<file path="src/rtl/adder_bcd_display.sv">
// rtl/adder_bcd_display.sv - registered adder, iterative double-dabble BCD and multiplexed seven-segment scan
// Optional build macro: LZ_BLANK_EN (leading-zero blanking of the displayed digits).
module adder_bcd_display #(
  parameter int WIDTH       = 8,
  parameter int DIGITS      = 3,
  parameter int REFRESH_DIV = 50000
) (
  input  logic              clk,
  input  logic              rst,
  input  logic [WIDTH-1:0]  a,
  input  logic [WIDTH-1:0]  b,
  input  logic              c_in,
  input  logic              start,
  output logic              busy,
  output logic              done,
  output logic [WIDTH:0]    sum,
  output logic              ovf,
  output logic [6:0]        seg,
  output logic [DIGITS-1:0] an
);

  // Decimal digits needed for 2**(WIDTH+1)-1: floor((WIDTH+1)*log10(2))+1.
  localparam int BCD_N  = ((WIDTH + 1) * 30103) / 100000 + 1;
  localparam int SCR_N  = (BCD_N > DIGITS) ? BCD_N : DIGITS;
  localparam int SW     = 4 * SCR_N;
  localparam int ITER_W = $clog2(WIDTH + 2);
  localparam int CNT_W  = (REFRESH_DIV > 1) ? $clog2(REFRESH_DIV) : 1;
  localparam int IDX_W  = (DIGITS > 1) ? $clog2(DIGITS) : 1;
  localparam logic [63:0] OVF_LIMIT = 64'(10 ** DIGITS);

  localparam logic [6:0] SEG_DASH  = 7'b0111111;
  localparam logic [6:0] SEG_BLANK = 7'b1111111;

  typedef enum logic [1:0] {S_IDLE, S_CONVERT, S_DONE} state_t;

  state_t              state, state_next;
  logic [ITER_W-1:0]   iter;
  logic [WIDTH:0]      shreg;
  logic [SW-1:0]       scratch;
  logic [SW-1:0]       scr_adj;
  logic [SW+WIDTH:0]   dd_next;
  logic [WIDTH:0]      sum_calc;
  logic [3:0]          disp [DIGITS];
  logic                ovf_disp;
  logic [CNT_W-1:0]    scan_cnt;
  logic [IDX_W-1:0]    scan_idx;
  logic [3:0]          sel;

  assign sum_calc = {1'b0, a} + {1'b0, b} + {{WIDTH{1'b0}}, c_in};

  // FSM state register
  always_ff @(posedge clk) begin
    if (rst) state <= S_IDLE;
    else     state <= state_next;
  end

  // FSM next-state and status outputs
  always_comb begin
    state_next = state;
    busy       = 1'b0;
    done       = 1'b0;
    case (state)
      S_IDLE:    if (start) state_next = S_CONVERT;
      S_CONVERT: begin
        busy = 1'b1;
        if (iter == ITER_W'(WIDTH)) state_next = S_DONE;
      end
      S_DONE: begin
        done       = 1'b1;
        state_next = S_IDLE;
      end
      default:   state_next = S_IDLE;
    endcase
  end

  // Double-dabble step: add 3 to every nibble >= 5, then shift the whole chain left
  always_comb begin
    scr_adj = scratch;
    for (int i = 0; i < SCR_N; i++) begin
      if (scratch[4*i +: 4] >= 4'd5) scr_adj[4*i +: 4] = scratch[4*i +: 4] + 4'd3;
    end
    dd_next = {scr_adj, shreg} << 1;
  end

  // Capture, conversion and display-register datapath
  always_ff @(posedge clk) begin
    if (rst) begin
      sum      <= '0;
      ovf      <= 1'b0;
      shreg    <= '0;
      scratch  <= '0;
      iter     <= '0;
      ovf_disp <= 1'b0;
      for (int i = 0; i < DIGITS; i++) disp[i] <= 4'd0;
    end else begin
      case (state)
        S_IDLE: if (start) begin
          sum     <= sum_calc;
          ovf     <= (64'(sum_calc) >= OVF_LIMIT);
          shreg   <= sum_calc;
          scratch <= '0;
          iter    <= '0;
        end
        S_CONVERT: begin
          scratch <= dd_next[SW+WIDTH:WIDTH+1];
          shreg   <= dd_next[WIDTH:0];
          iter    <= iter + ITER_W'(1);
        end
        S_DONE: begin
          for (int i = 0; i < DIGITS; i++) disp[i] <= scratch[4*i +: 4];
          ovf_disp <= ovf;
        end
        default: ;
      endcase
    end
  end

  // Free-running digit scan, independent of the FSM
  always_ff @(posedge clk) begin
    if (rst) begin
      scan_cnt <= '0;
      scan_idx <= '0;
    end else if (scan_cnt == CNT_W'(REFRESH_DIV - 1)) begin
      scan_cnt <= '0;
      scan_idx <= (scan_idx == IDX_W'(DIGITS - 1)) ? '0 : scan_idx + IDX_W'(1);
    end else begin
      scan_cnt <= scan_cnt + CNT_W'(1);
    end
  end

`ifdef LZ_BLANK_EN
  logic [IDX_W-1:0] msnz;
`endif

  // Select the scanned digit and decode it to active-low segments
  always_comb begin
    sel = 4'd0;
`ifdef LZ_BLANK_EN
    msnz = '0;
`endif
    for (int i = 0; i < DIGITS; i++) begin
      if (scan_idx == IDX_W'(i)) sel = disp[i];
`ifdef LZ_BLANK_EN
      if (disp[i] != 4'd0) msnz = IDX_W'(i);
`endif
    end
    case (sel)
      4'd0:    seg = 7'b1000000;
      4'd1:    seg = 7'b1111001;
      4'd2:    seg = 7'b0100100;
      4'd3:    seg = 7'b0110000;
      4'd4:    seg = 7'b0011001;
      4'd5:    seg = 7'b0010010;
      4'd6:    seg = 7'b0000010;
      4'd7:    seg = 7'b1111000;
      4'd8:    seg = 7'b0000000;
      4'd9:    seg = 7'b0010000;
      default: seg = SEG_BLANK;
    endcase
`ifdef LZ_BLANK_EN
    if (scan_idx > msnz) seg = SEG_BLANK;
`endif
    if (ovf_disp) seg = SEG_DASH;
    an = ~(DIGITS'(1) << scan_idx);
  end

endmodule

</file>
<file path="config.mk">
export PLATFORM = ihp-sg13g2
export DESIGN_NAME = adder_bcd_display
export DESIGN_NICKNAME = d
export VERILOG_FILES = /design/src/rtl/adder_bcd_display.sv
export SDC_FILE = /design/constraint.sdc
export NUM_CORES = 1
export LEC_CHECK = 0
export ABC_AREA = 0
export ABC_CLOCK_PERIOD_IN_PS = 1400
export BUFFER_PORTS_ARGS = -buffer_cell sg13g2_buf_4
export CORE_MARGIN = 20
export CORE_UTILIZATION = 59
export DETAILED_ROUTE_END_ITERATION = 10
export PLACE_DENSITY = 0.82
export SKIP_LAST_GASP = 1
export SYNTH_ARGS = -nofsm -noshare
export SYNTH_HDL_FRONTEND = slang
export SYNTH_SLANG_ARGS = --single-unit
export TNS_END_PERCENT = 1
</file>
<file path="constraint.sdc">
create_clock -name clk -period 1.4 [get_ports clk]
set_input_delay 0.21 -clock clk [delete_from_list [all_inputs] [get_ports clk]]
set_output_delay 0.21 -clock clk [all_outputs]
set_load 0.02 [all_outputs]
</file>
### Word level (Yosys, flattened, before mapping)

Memories as Yosys holds them, arrays and structs flattened.
Index checks and enable logic that the tools add are counted.

* register bits: 54
* RAM bits: 12
* bits in read-only memories: 112
* bits of input ports: 20
* output and inout port bits: 22
* logic and storage cells: 65
* memories kept: 2

Memories
* (no name shown): depth 16, bits a word 7, read ports 1, clocked after Yosys merged registers in 0, write ports 0, line 147 `case (sel)`
* disp: depth 3, bits a word 4, read ports 3, clocked after Yosys merged registers in 0, write ports 3, line 43 `logic [3:0] disp [DIGITS];`

* add/sub/neg operators: 8
* $lt $le $gt $ge: 3
* equal/unequal tests: 8
* shift operators: 1
* multiplexer cells: 25
* bitwise gates (word level): 4
* reduce and logical (&&, ||, !) cells: 7

Operator list (number)
* $mux W4: 9
* $pmux W12 S2: 1
* $pmux W9 S2: 1
* $add A16 B1 Y16 const B: 1
* $eq A16 B16 Y1 const B: 1
* $ge A4 B3 Y1 const B: 3
* $mux W12: 1
* $add A8 B8 Y9: 1
* $add A9 B1 Y9: 1
* $mux W9: 1
* $add A4 B2 Y4 const B: 2
* $pmux W4 S2: 1
* $mux W1: 6
* $mux W2: 3
* $reduce_and A2 Y1: 3
* $add A4 B1 Y4 const B: 1
* $eq A2 B1 Y1 const B: 2
* $eq A2 B2 Y1 const B: 2
* $eq A4 B4 Y1 const B: 1
* $logic_not A2 Y1: 2
* $ne A2 B2 Y1 const B: 2
* $pmux W2 S2: 1
* $add A3 B2 Y3 const B: 1
* $mux W3: 1
* other kinds (6): 8

### Logic depth before layout (Yosys ltp)

Gate-level depths: netlist (run 1).

* depth in word-level cells: 5
* depth in mapped cells: 7
* depth with buffers taken out: 6

### Worst setup path before layout (run 1)

Ideal clock, no wire load.

* path type: reg-to-output
* start: register scan_idx[0]
* end: output seg[3]
* arrival: 1.102 ns
* required time: 1.190 ns
* path slack: 0.088 ns
* stages on the path, launching flop included: 8
* buffers on the path: 2
* cell sequence: dfrbpq_1 > buf_2 > mux2_1 > a22oi_1 > and2_1 > buf_1 > or2_1 > nand3_1

* word-level cells in the longest chain between the ends: 5
* elaborated cells between the ends (all ways): 7
* classes of those cells: eq/ne (2); mux (3); reduce/logical (1); memory (1)

Ends and longest elaborated chain
* start: declaration: line 46 `logic [IDX_W-1:0] scan_idx;`
* start signal: assignment: line 125 `scan_idx <= (scan_idx == IDX_W'(DIGITS - 1)) ? '0 : scan_idx + IDX_W'(1);`
* $logic_not A2 Y1: line 142 `if (scan_idx == IDX_W'(i)) sel = disp[i];`
* $mux W4 (2 in a row): line 142
* $mux W4 *: line 142
* $mem_v2 Z16 W7 *
* end: declaration: line 18 `output logic [6:0] seg,`

Every way passes the cells marked *; elsewhere a longest branch is shown, timed or not.

### Worst setup path in the final report (run 1)

* start: register scan_idx[0]
* end: output seg[5]

Same word-level chain as after synthesis.

==> results.sh, run 1 <==
export IMPL_status="finished, violations left"
export IMPL_violated_checks="max-fanout violations, negative setup slack"
export IMPL_clock_path_buffers=2
export IMPL_routed_length_per_instance_um=19.5
export IMPL_final_layout_size_suffix_gt1_frac=0.113
export IMPL_utilization=0.768
export IMPL_cts_tree="built"
export IMPL_global_route_overflow_total=0
export IMPL_max_cap_violation_count=0
export IMPL_timing_critical_path_required_ns=1.19
export IMPL_die_boundary_height_um=145
export IMPL_crit_path_max_fanout=6
export IMPL_synth_top_area_frac=0.492
export IMPL_num_rows=27
export IMPL_floorplan_die_area_sq_um=21200
export IMPL_worst_slew_slack_as_a_fraction_of_its_limit=0.848
export IMPL_drt_wl_total_mm=11.4
export IMPL_tapcell_inserted=0
export IMPL_fin_total_pwr_w=0.00441
export IMPL_insertedDiodeCount=0
export IMPL_grt_pass1_wl_mm=19.0
export IMPL_static_leakage_power_nw=201
export IMPL_routed_via_density=5.56
export IMPL_period_share=1.13
export IMPL_initial_utilization=0.612
export IMPL_criticalPathCategory="register to output port"
export IMPL_detailroute_via_count=3238
export IMPL_setup_worst_path_end_class="output port"
export IMPL_timing_reg2reg_worst_path_depth=6
export IMPL_dr_pass1_iters=4
export IMPL_hp_class="input pin to register"
export IMPL_finalSetupTns_ns=-1.06
export IMPL_finalWeightedCongestion=0.509
export IMPL_clock_skew_final_ns=0.00483
export IMPL_layout_area_overhead_vs_synth_pct=25.5
export IMPL_post_dp_hpwl_mm=8.85
export IMPL_netlist_area_before_placement_sq_um=6570
export IMPL_cp_data_arrival_time_ns=1.37
export IMPL_grt_pass1_vias=3258
export IMPL_drv_slew=0
export IMPL_finalInstanceArea_sq_um=8240
export IMPL_pins_over_their_fanout_limit=1
export IMPL_globalRouteTotalUtil=0.0772
export IMPL_clock_pin_slew_reported_for_the_worst_setup_and_hold_paths_after_clock_tree_synthesis_ns=0.03
export IMPL_synth_largest_area_cell="dfrbpq_1"
export IMPL_flip_flop_and_latch_count_after_synthesis=66
export IMPL_drtIter0Drc=182
export IMPL_largest_net_degree_at_the_start_of_global_routing=17
export IMPL_vdd_drop_max_uv=3480
export IMPL_insertion_delay_ns=0.33
export IMPL_synth_avg_cell_area_sq_um=15.4
export IMPL_finalHoldViolCount=0
export IMPL_rsz0062_at_grt="yes"
export IMPL_finish_net_count=590
export IMPL_root_buffer="buf_4"
export IMPL_synthTopCellsByArea="dfrbpq_1 49%, nand2_1 7.6%, nor2_1 5.9%"
export IMPL_core_area_sq_um=10700
export IMPL_number_of_antenna_violations_at_the_first_check_in_global_routing=0
export IMPL_placed_area_sq_um=7700
export IMPL_cts_hold_fix_buffers=0
export IMPL_placement_io_buffers=40
export IMPL_ctsHtreeMaxLevel=4
export IMPL_seq_area_frac_synth=0.492
export IMPL_synth_cells=426
export IMPL_io_pins=42
export IMPL_placement_setup_worst_slack_ns=0.0494
export IMPL_fmaxAchievable_mhz=633
export IMPL_top_cell_types_by_occurrence_after_synthesis="69 x nand2_1, 66 x dfrbpq_1, 53 x nor2_1"
export IMPL_number_of_setup_violations_in_the_final_report=7
export IMPL_holdPathStages=2
export IMPL_drcViolationCount=0
export IMPL_yosysMostFrequentCell="nand2_1"
export IMPL_antenna_left=0
export IMPL_power_density_nw_per_um2=535
export IMPL_tightest_slew_ns=0.382
export IMPL_timing_critical_path_from_type="register"
export IMPL_yosysWarnings=1
export IMPL_post_synth_num_cell_types=31
export IMPL_die_width_um=145
export IMPL_final_period_minus_worst_setup_slack_ns=1.58
export IMPL_main_flop_type_after_synthesis="dfrbpq_1"
export IMPL_tritoncts_num_sinks=66
export IMPL_setup_ws_ns=-0.180
export IMPL_number_of_cts_inserted_buffers=17
==> flip-flops by register name (all words and copies together), names as in the netlist <==
name,cells
scan_cnt,16
disp,12
scratch,12
shreg,9
sum,9
iter,4
scan_idx,2
state,2
==> critical path: stages, from the launching register on <==
cell and delay (ns):
dfrbpq_2 0.21, buf_1 0.09, nor2_2 0.11, a22oi_1 0.17
nand2b_1 0.15, a22oi_1 0.11, or2_1 0.10, buf_4 0.10
==> through the flow <==
step | cells | hold slack, ns
5_1_grt | 582 | 0.0380
3_3_place_gp | 542 | 0.288
3_5_place_dp | 542 | 0.295
2_1_floorplan | 491 | 0.277
4_1_cts | 582 | 0.0394
6_report | 582 | 0.0551
==> cells in the final DEF (no fill, tap or decap), types with 3 or more instances in the layout <==
| cell | Yosys | routed |
|---|---|---|
| or2_1 | 8 | 8 |
| inv_1 | 15 | 29 |
| xnor2_1 | 21 | 21 |
| nor3_1 | 11 | 11 |
| and2_1 | 6 | 5 |
| nand4_1 | 6 | 6 |
| buf_4 | 0 | 41 |
| o21ai_1 | 27 | 27 |
| xor2_1 | 10 | 10 |
| buf_8 | 0 | 16 |
| nor2_1 | 53 | 52 |
| a21oi_1 | 39 | 39 |
| dfrbpq_1 | 66 | 65 |
| buf_1 | 16 | 35 |
| tiehi | 1 | 66 |
| a22oi_1 | 24 | 24 |
| nand2b_1 | 6 | 6 |
| buf_2 | 2 | 3 |
| mux2_1 | 7 | 7 |
| a21o_1 | 9 | 9 |
| and3_1 | 3 | 3 |
| nand2_1 | 69 | 69 |
| nand3_1 | 14 | 14 |
==> worst paths after layout <==
check	startpoint	endpoint	slack [ns]
setup reg to reg	scan_cnt[0]$_SDFF_PP0_	scan_cnt[15]$_SDFF_PP0_	0.14
hold reg to reg	sum[0]$_SDFFE_PP0P_	sum[0]$_SDFFE_PP0P_	0.30
setup / recovery	scan_idx[0]$_SDFFE_PP0P_	seg[5]	-0.18
hold / removal	rst	scan_cnt[3]$_SDFF_PP0_	0.06
==> power by group <==
part	switching (W)	internal [W]
Clock	0.000538	0.000889
Combinational	0.000187	0.000134
Sequential	0.0000299	0.00263
==> routing by layer <==
metal,vias up,share of wire,wire length (um),global-route usage
Metal4,0,0.046,517,0.00391
Metal1,1752,-,-,-
Metal3,85,0.40,4540,0.112
Metal5,-,0,0,0
Metal2,1401,0.55,6300,0.205
==> final cells by class <==
cell class | instances | area (sq um)
tie cells | 67 | 486
fillers | 488 | 2490
flip-flops and latches | 66 | 3240
clock inverters | 14 | 76.2
clock buffers | 17 | 392
inverters | 15 | 81.6
repair buffers | 78 | 862
multi-input cells | 325 | 3110
==> kinds of logic (layout without fill, tap and decap cells) <==
kind of cell,count (synthesis),after routing,synth area share
flip-flops,66,66,0.492
multiplexers,7,7,0.0193
buffers and inverters,33,124,0.0329
AO/OA/AOI/OAI,101,101,0.153
XOR/XNOR,31,31,0.0685
AND/OR/NAND/NOR,186,186,0.232
other,2,67,0.00221
==> timing repair <==
action	4_1_cts	5_1_grt
endpoints found under the setup margin	7	8
setup buffers	9	0
pin swaps	3	4
resized for setup	5	0
(Power assumes the default switching activity.)
==> run 2, diff against run 1 <==
--- a/config.mk
+++ b/config.mk
@@ -8,6 +8,7 @@
 export ABC_AREA = 0
 export ABC_CLOCK_PERIOD_IN_PS = 1400
 export BUFFER_PORTS_ARGS = -buffer_cell sg13g2_buf_4
+export CORE_ASPECT_RATIO = 2
 export CORE_MARGIN = 20
 export CORE_UTILIZATION = 59
 export DETAILED_ROUTE_END_ITERATION = 10
==> run 2 against run 1 <==
Net effect: the run still ends with max-fanout violations, negative setup slack unresolved; routed wire length is 7.9% higher; design area increased by 5.3%; cell count grew 1.2%; count of clock-buffer cells in the layout unchanged; register-to-register slack got worse by 0.05 ns; sequential share of layout area is 2.0 points lower; sequential power hardly changed; global-route usage increased by 0.58 points; critical endpoint is now seg[3]; largest power group unchanged; highest routed layer unchanged.
==> results.sh, run 2 (synthesis results as in run 1) <==
export IMPL_status="finished, violations left"
export IMPL_violated_checks="max-fanout violations, negative setup slack"
export IMPL_globalRouteTotalUtil=0.0830
export IMPL_die_boundary_height_um=189
export IMPL_wl_metal4_um=836
export IMPL_crit_family="buffers and inverters"
export IMPL_wl_metal3_mm=3.89
export IMPL_root_buffer="buf_8"
export IMPL_layout_area_overhead_vs_synth_pct=32.1
export IMPL_drt_wl_total_mm=12.2
export IMPL_static_leakage_power_nw=188
export IMPL_largest_register_ffs=16
export IMPL_reg_top3="scan_cnt (16), disp (12), scratch (12)"
export IMPL_cts_hold_fix_buffers=0
export IMPL_placed_area_sq_um=7750
export IMPL_hp_class="input pin to register"
export IMPL_finalInstanceArea_sq_um=8670
export IMPL_slowest_delay_ns=0.22
export IMPL_most_flop_heavy_register="scan_cnt"
export IMPL_routed_length_per_instance_um=20.8
export IMPL_antenna_left=0
export IMPL_final_period_minus_worst_setup_slack_ns=1.56
export IMPL_fmaxAchievable_mhz=642
export IMPL_grt_pass1_wl_mm=19.8
export IMPL_rsz0062_at_grt="yes"
export IMPL_source_of_the_worst_register_to_register_timing_path="scan_cnt[0]$_SDFF_PP0_"
export IMPL_finish_net_count=597
export IMPL_tightest_slew_ns=0.384
export IMPL_cts_tree="built"
export IMPL_crit_path_max_fanout=6
export IMPL_insertion_delay_ns=0.29
export IMPL_final_instance_count_excl_fill=589
export IMPL_finalSetupTns_ns=-0.874
export IMPL_holdPathStages=2
export IMPL_tapcell_inserted=0
export IMPL_rr_endpoint="scan_cnt[12]$_SDFF_PP0_"
export IMPL_dr_pass1_iters=4
export IMPL_final_layout_size_suffix_gt1_frac=0.121
export IMPL_fill_cells=424
export IMPL_criticalPathCategory="register to output port"
export IMPL_finalWeightedCongestion=0.537
export IMPL_tritoncts_num_sinks=66
export IMPL_drv_slew=0
export IMPL_drcViolationCount=0
export IMPL_final_common_cell="nand2_1"
export IMPL_pins_over_their_fanout_limit=1
export IMPL_number_of_cts_inserted_buffers=17
export IMPL_regToRegSetupSlack_ns=0.09
export IMPL_placement_io_buffers=40
export IMPL_cp_data_arrival_time_ns=1.35
export IMPL_layout_common_cells="69 x nand2_1, 66 x tiehi, 65 x dfrbpq_1, 51 x nor2_1, 40 x buf_4"
export IMPL_timing_reg2reg_worst_path_depth=7
export IMPL_worst_slew_slack_as_a_fraction_of_its_limit=0.847
export IMPL_global_route_overflow_total=0
export IMPL_fin_total_pwr_w=0.00541
export IMPL_timing_critical_path_required_ns=1.19
export IMPL_grt_pass1_vias=3140
export IMPL_vdd_drop_max_uv=6850
export IMPL_largest_net_degree_at_the_start_of_global_routing=17
export IMPL_post_dp_hpwl_mm=9.66
export IMPL_clock_path_buffers=2
export IMPL_timing_critical_path_from_type="register"
export IMPL_min_to="iter[0]$_SDFFE_PP0P_"
export IMPL_insertedDiodeCount=0
export IMPL_initial_utilization=0.614
export IMPL_setup_worst_path_end_class="output port"
export IMPL_period_share=1.11
export IMPL_finalHoldViolCount=0
export IMPL_routed_via_density=5.66
export IMPL_slowest_stage="dfrbpq_2"
export IMPL_die_width_um=115
export IMPL_drtIter0Drc=339
export IMPL_core_area_sq_um=10700
export IMPL_placedCellCount=547
export IMPL_power_density_nw_per_um2=623
export IMPL_setup_ws_ns=-0.159
export IMPL_wire_length_the_detailed_router_placed_on_metal2_mm=7.52
export IMPL_floorplan_die_area_sq_um=21700
export IMPL_clock_pin_slew_reported_for_the_worst_setup_and_hold_paths_after_clock_tree_synthesis_ns=0.03
export IMPL_holdCritStartpoint="rst"
export IMPL_num_rows=38
export IMPL_worstPathCellList="buf_1 -> mux2_1 -> a22oi_1 -> nand2b_1 -> buf_1 -> nand2b_1 -> nand3_1 -> buf_4"
export IMPL_ctsHtreeMaxLevel=4
export IMPL_clock_skew_final_ns=0.0133
export IMPL_number_of_antenna_violations_at_the_first_check_in_global_routing=0
export IMPL_placement_setup_worst_slack_ns=0.0540
export IMPL_number_of_setup_violations_in_the_final_report=7
export IMPL_max_cap_violation_count=0
export IMPL_io_pins=42
export IMPL_detailroute_via_count=3332
export IMPL_path_buf_inv=3
## run 2: layout make-up
type | count | area, sq um | area share
flip-flops and latches | 66 | 3240 | 0.373
repair buffers | 85 | 934 | 0.108
clock inverters | 14 | 76.2 | 0.00878
inverters | 15 | 81.6 | 0.00941
multi-input cells | 325 | 3110 | 0.359
tie cells | 67 | 486 | 0.0561
clock buffers | 17 | 749 | 0.0864
## run 2: worst register-to-register path, stage delays in order (launching register included)
cell and delay (ns):
dfrbpq_1 0.22, and4_2 0.22, nand4_1 0.20, buf_1 0.16, nor2_1 0.11, nand2_1 0.10
xor2_1 0.12, nor2_1 0.06
## run 2: worst max-delay path by stage
stage	start	endpoint	slack (ns)	cells after the start
6_report	scan_idx[0]$_SDFFE_PP0P_	seg[3]	-0.16	8
2_1_floorplan	scan_idx[0]$_SDFFE_PP0P_	seg[3]	0.09	7
5_1_grt	scan_idx[0]$_SDFFE_PP0P_	seg[1]	-0.23	7
4_1_cts	scan_idx[0]$_SDFFE_PP0P_	seg[1]	-0.11	6
3_3_place_gp	scan_idx[0]$_SDFFE_PP0P_	seg[1]	0.11	5
3_5_place_dp	scan_idx[0]$_SDFFE_PP0P_	seg[5]	0.05	6
## run 2: metrics by stage
step                      hold WS (ns)   util
after global routing            0.0445  0.812
after CTS                       0.0552  0.810
after floorplan                  0.277      -
after global placement           0.287  0.725
final                           0.0767  0.812
after detailed placement         0.290  0.725
## run 2: report_power, final
part	switching, W	internal (W)
clock network	0.000665	0.00174
logic	0.000195	0.000140
registers	0.0000306	0.00264
## run 2: repair_timing
action	CTS	global route
setup buffers	9	2
setup endpoints to repair	7	8
gates resized for setup	4	1
pin swaps	5	4
## run 2: routing by layer
metal   vias to the layer above  GRT usage  part of all wire
Metal3                      123     0.0938              0.32
Metal4                        0    0.00448             0.068
Metal1                     1767          -                 -
Metal5                        -          0                 0
Metal2                     1442      0.249              0.61
==> run 3, diff against run 2 <==
--- a/config.mk
+++ b/config.mk
@@ -5,12 +5,12 @@
 export SDC_FILE = /design/constraint.sdc
 export NUM_CORES = 1
 export LEC_CHECK = 0
-export ABC_AREA = 0
+export ABC_AREA = 1
 export ABC_CLOCK_PERIOD_IN_PS = 1400
 export BUFFER_PORTS_ARGS = -buffer_cell sg13g2_buf_4
+export CAP_MARGIN = 30
 export CORE_ASPECT_RATIO = 2
-export CORE_MARGIN = 20
-export CORE_UTILIZATION = 59
+export CORE_UTILIZATION = 58
 export DETAILED_ROUTE_END_ITERATION = 10
 export PLACE_DENSITY = 0.82
 export SKIP_LAST_GASP = 1
==> run 3 against run 2 <==
Net effect: the flow still finishes with violations (max-fanout violations, negative setup slack); power shrank 1.0%; design area down 3.6%; combinational power is 14% lower; clock power hardly changed; area after synthesis down 6.7%; critical path depth increased by 1; global-route usage hardly changed; sequential share of layout area grew 1.4 points; non-clock buffer count grew 6; highest routed layer is now Metal5.
==> results.sh, run 3 <==
export IMPL_drtIter0Drc=253
export IMPL_fmaxAchievable_mhz=608
export IMPL_dr_pass1_iters=4
export IMPL_most_flop_heavy_register="scan_cnt"
export IMPL_globalRouteTotalUtil=0.0831
export IMPL_final_layout_size_suffix_gt1_frac=0.176
export IMPL_routed_length_per_instance_um=18.6
export IMPL_violated_checks="max-fanout violations, negative setup slack"
export IMPL_drt_wl_total_mm=11.0
export IMPL_period_share=1.18
export IMPL_number_of_antenna_violations_at_the_first_check_in_global_routing=0
export IMPL_reg_top3="scan_cnt (16), disp (12), scratch (12)"
export IMPL_timing_reg2reg_worst_path_depth=20
export IMPL_seq_area_frac_synth=0.528
export IMPL_main_flop_type_after_synthesis="dfrbpq_1"
export IMPL_clock_skew_final_ns=0.00572
export IMPL_wire_length_the_detailed_router_placed_on_metal2_mm=6.84
export IMPL_max_cap_violation_count=0
export IMPL_clock_pin_slew_reported_for_the_worst_setup_and_hold_paths_after_clock_tree_synthesis_ns=0.03
export IMPL_synth_largest_area_cell="dfrbpq_1"
export IMPL_global_route_overflow_total=0
export IMPL_placed_area_sq_um=7370
export IMPL_top_cell_types_by_occurrence_after_synthesis="83 x nand2_1, 66 x dfrbpq_1, 48 x inv_1"
export IMPL_grt_pass1_wl_mm=17.8
export IMPL_antenna_left=0
export IMPL_clock_path_buffers=2
export IMPL_timing_critical_path_required_ns=1.19
export IMPL_insertedDiodeCount=0
export IMPL_criticalPathCategory="register to output port"
export IMPL_post_dp_hpwl_mm=8.23
export IMPL_setup_worst_path_end_class="output port"
export IMPL_finalInstanceArea_sq_um=8370
export IMPL_wl_metal4_um=519
export IMPL_cp_data_arrival_time_ns=1.44
export IMPL_finalWeightedCongestion=0.494
export IMPL_ctsHtreeMaxLevel=4
export IMPL_tapcell_inserted=0
export IMPL_power_density_nw_per_um2=640
export IMPL_final_instance_count_excl_fill=592
export IMPL_hp_class="input pin to register"
export IMPL_layout_common_cells="78 x nand2_1, 66 x tiehi, 64 x dfrbpq_1, 55 x inv_1, 48 x buf_1"
export IMPL_wl_metal3_mm=3.63
export IMPL_final_common_cell="nand2_1"
export IMPL_largest_register_ffs=16
export IMPL_rsz0062_at_grt="yes"
export IMPL_routed_via_density=5.26
export IMPL_pins_over_their_fanout_limit=1
export IMPL_root_buffer="buf_8"
export IMPL_worst_slew_slack_as_a_fraction_of_its_limit=0.905
export IMPL_placedCellCount=547
export IMPL_core_area_sq_um=10300
export IMPL_drcViolationCount=0
export IMPL_synthTopCellsByArea="dfrbpq_1 53%, nand2_1 9.8%, a21oi_1 6.1%"
export IMPL_holdPathStages=2
export IMPL_number_of_setup_violations_in_the_final_report=9
export IMPL_status="finished, violations left"
export IMPL_finalHoldViolCount=0
export IMPL_fin_total_pwr_w=0.00535
export IMPL_tightest_slew_ns=0.239
export IMPL_finish_net_count=600
export IMPL_floorplan_die_area_sq_um=19400
export IMPL_die_boundary_height_um=180
export IMPL_netlist_area_before_placement_sq_um=6130
export IMPL_synth_avg_cell_area_sq_um=14.7
export IMPL_num_rows=38
export IMPL_final_period_minus_worst_setup_slack_ns=1.65
export IMPL_layout_area_overhead_vs_synth_pct=36.5
export IMPL_cts_tree="built"
export IMPL_cts_hold_fix_buffers=0
export IMPL_insertion_delay_ns=0.29
export IMPL_yosysMostFrequentCell="nand2_1"
export IMPL_yosysWarnings=1
export IMPL_placement_io_buffers=40
export IMPL_io_pins=42
export IMPL_crit_path_max_fanout=5
export IMPL_tritoncts_num_sinks=66
export IMPL_die_width_um=108
export IMPL_grt_pass1_vias=2930
export IMPL_static_leakage_power_nw=181
export IMPL_timing_critical_path_from_type="register"
export IMPL_largest_net_degree_at_the_start_of_global_routing=17
export IMPL_synth_top_area_frac=0.528
export IMPL_detailroute_via_count=3112
export IMPL_number_of_cts_inserted_buffers=17
export IMPL_setup_ws_ns=-0.246
export IMPL_drv_slew=0
export IMPL_initial_utilization=0.592
export IMPL_post_synth_num_cell_types=27
export IMPL_synth_cells=417
export IMPL_vdd_drop_max_uv=8500
export IMPL_flip_flop_and_latch_count_after_synthesis=66
[run 3: cell count changes in the layout (fill, tap and decap cells not counted), moves of 6 or more]
| cell | change |
|---|---|
| nor2_1 | -22 |
| or2_1 | -8 |
| nand2_2 | +15 |
| nand2_1 | +9 |
| buf_1 | +10 |
| a22oi_1 | -12 |
| mux2_1 | -7 |
| a21o_1 | -7 |
| inv_2 | +8 |
| nor2_2 | +8 |
| nor3_1 | +6 |
| inv_1 | +26 |
| xnor2_1 | -20 |
| o21ai_1 | +10 |
[run 3: logic make-up after synthesis]
family                    Yosys count  share of synthesized area
DFF                                66                      0.528
xor gates and xnor gates            8                     0.0190
other                               2                    0.00237
buffers and inverters              64                     0.0628
AOI/OAI and AO/OA                  93                      0.143
and+or+nand+nor                   184                      0.245
[run 3: area by class of cell]
| class | instances | area, sq um |
|---|---|---|
| clock buffer | 17 | 749 |
| clock inverter | 14 | 76.2 |
| fill | 429 | 1980 |
| inverter | 52 | 314 |
| multi-input combinational | 285 | 2540 |
| sequential | 66 | 3240 |
| tie | 67 | 486 |
| timing repair buffer | 91 | 962 |
[run 3: metal layers]
metal	vias to the layer above	global-route usage	share of wire
Metal5	-	0	0.0013
Metal1	1689	-	-
Metal4	3	0.00117	0.047
Metal3	97	0.0955	0.33
Metal2	1323	0.249	0.62
[run 3: worst paths after layout]
path | from | slack, ns | to
hold reg to reg | disp[0][8]$_SDFFCE_PN0P_ | 0.29 | disp[0][8]$_SDFFCE_PN0P_
hold / removal | rst | 0.07 | shreg[5]$_SDFFE_PP0P_
setup reg to reg | scan_cnt[1]$_SDFF_PP0_ | -0.05 | scan_cnt[15]$_SDFF_PP0_
setup / recovery | scan_idx[1]$_SDFFE_PP0P_ | -0.25 | seg[6]
[run 3: report_power, final]
part / internal (W) / total, W / switching, W
logic: 0.000115 / 0.000289 / 0.000173
registers: 0.00263 / 0.00265 / 0.0000239
clock network: 0.00174 / 0.00241 / 0.000673
total: 0.00448 / 0.00535 / 0.000870
[run 3: worst max-delay path: stages (launching register included)]
cell and delay [ns]:
dfrbpq_2 0.20, buf_1 0.10, nor2_2 0.08, a221oi_1 0.23, inv_2 0.10, nor2_2 0.11, buf_2 0.11, nand2_1 0.05
nand3_1 0.06, buf_4 0.11
[run 3: what timing repair did]
action                                  4_1_cts  5_1_grt
resized for setup                            20        4
endpoints found under the setup margin        9       11
pin swaps                                     8        9
setup buffers                                10        4
[run 3: metrics by stage]
stage / setup slack [ns] / utilization / hold slack, ns / TNS, ns
after floorplan: 0.0246 / - / 0.258 / 0
after global placement: -0.0145 / 0.713 / 0.279 / -0.0278
after detailed placement: -0.0641 / 0.713 / 0.280 / -0.289
after CTS: -0.140 / 0.805 / 0.0680 / -0.951
after global routing: -0.358 / 0.809 / 0.0665 / -2.91
final: -0.246 / 0.809 / 0.0742 / -1.61
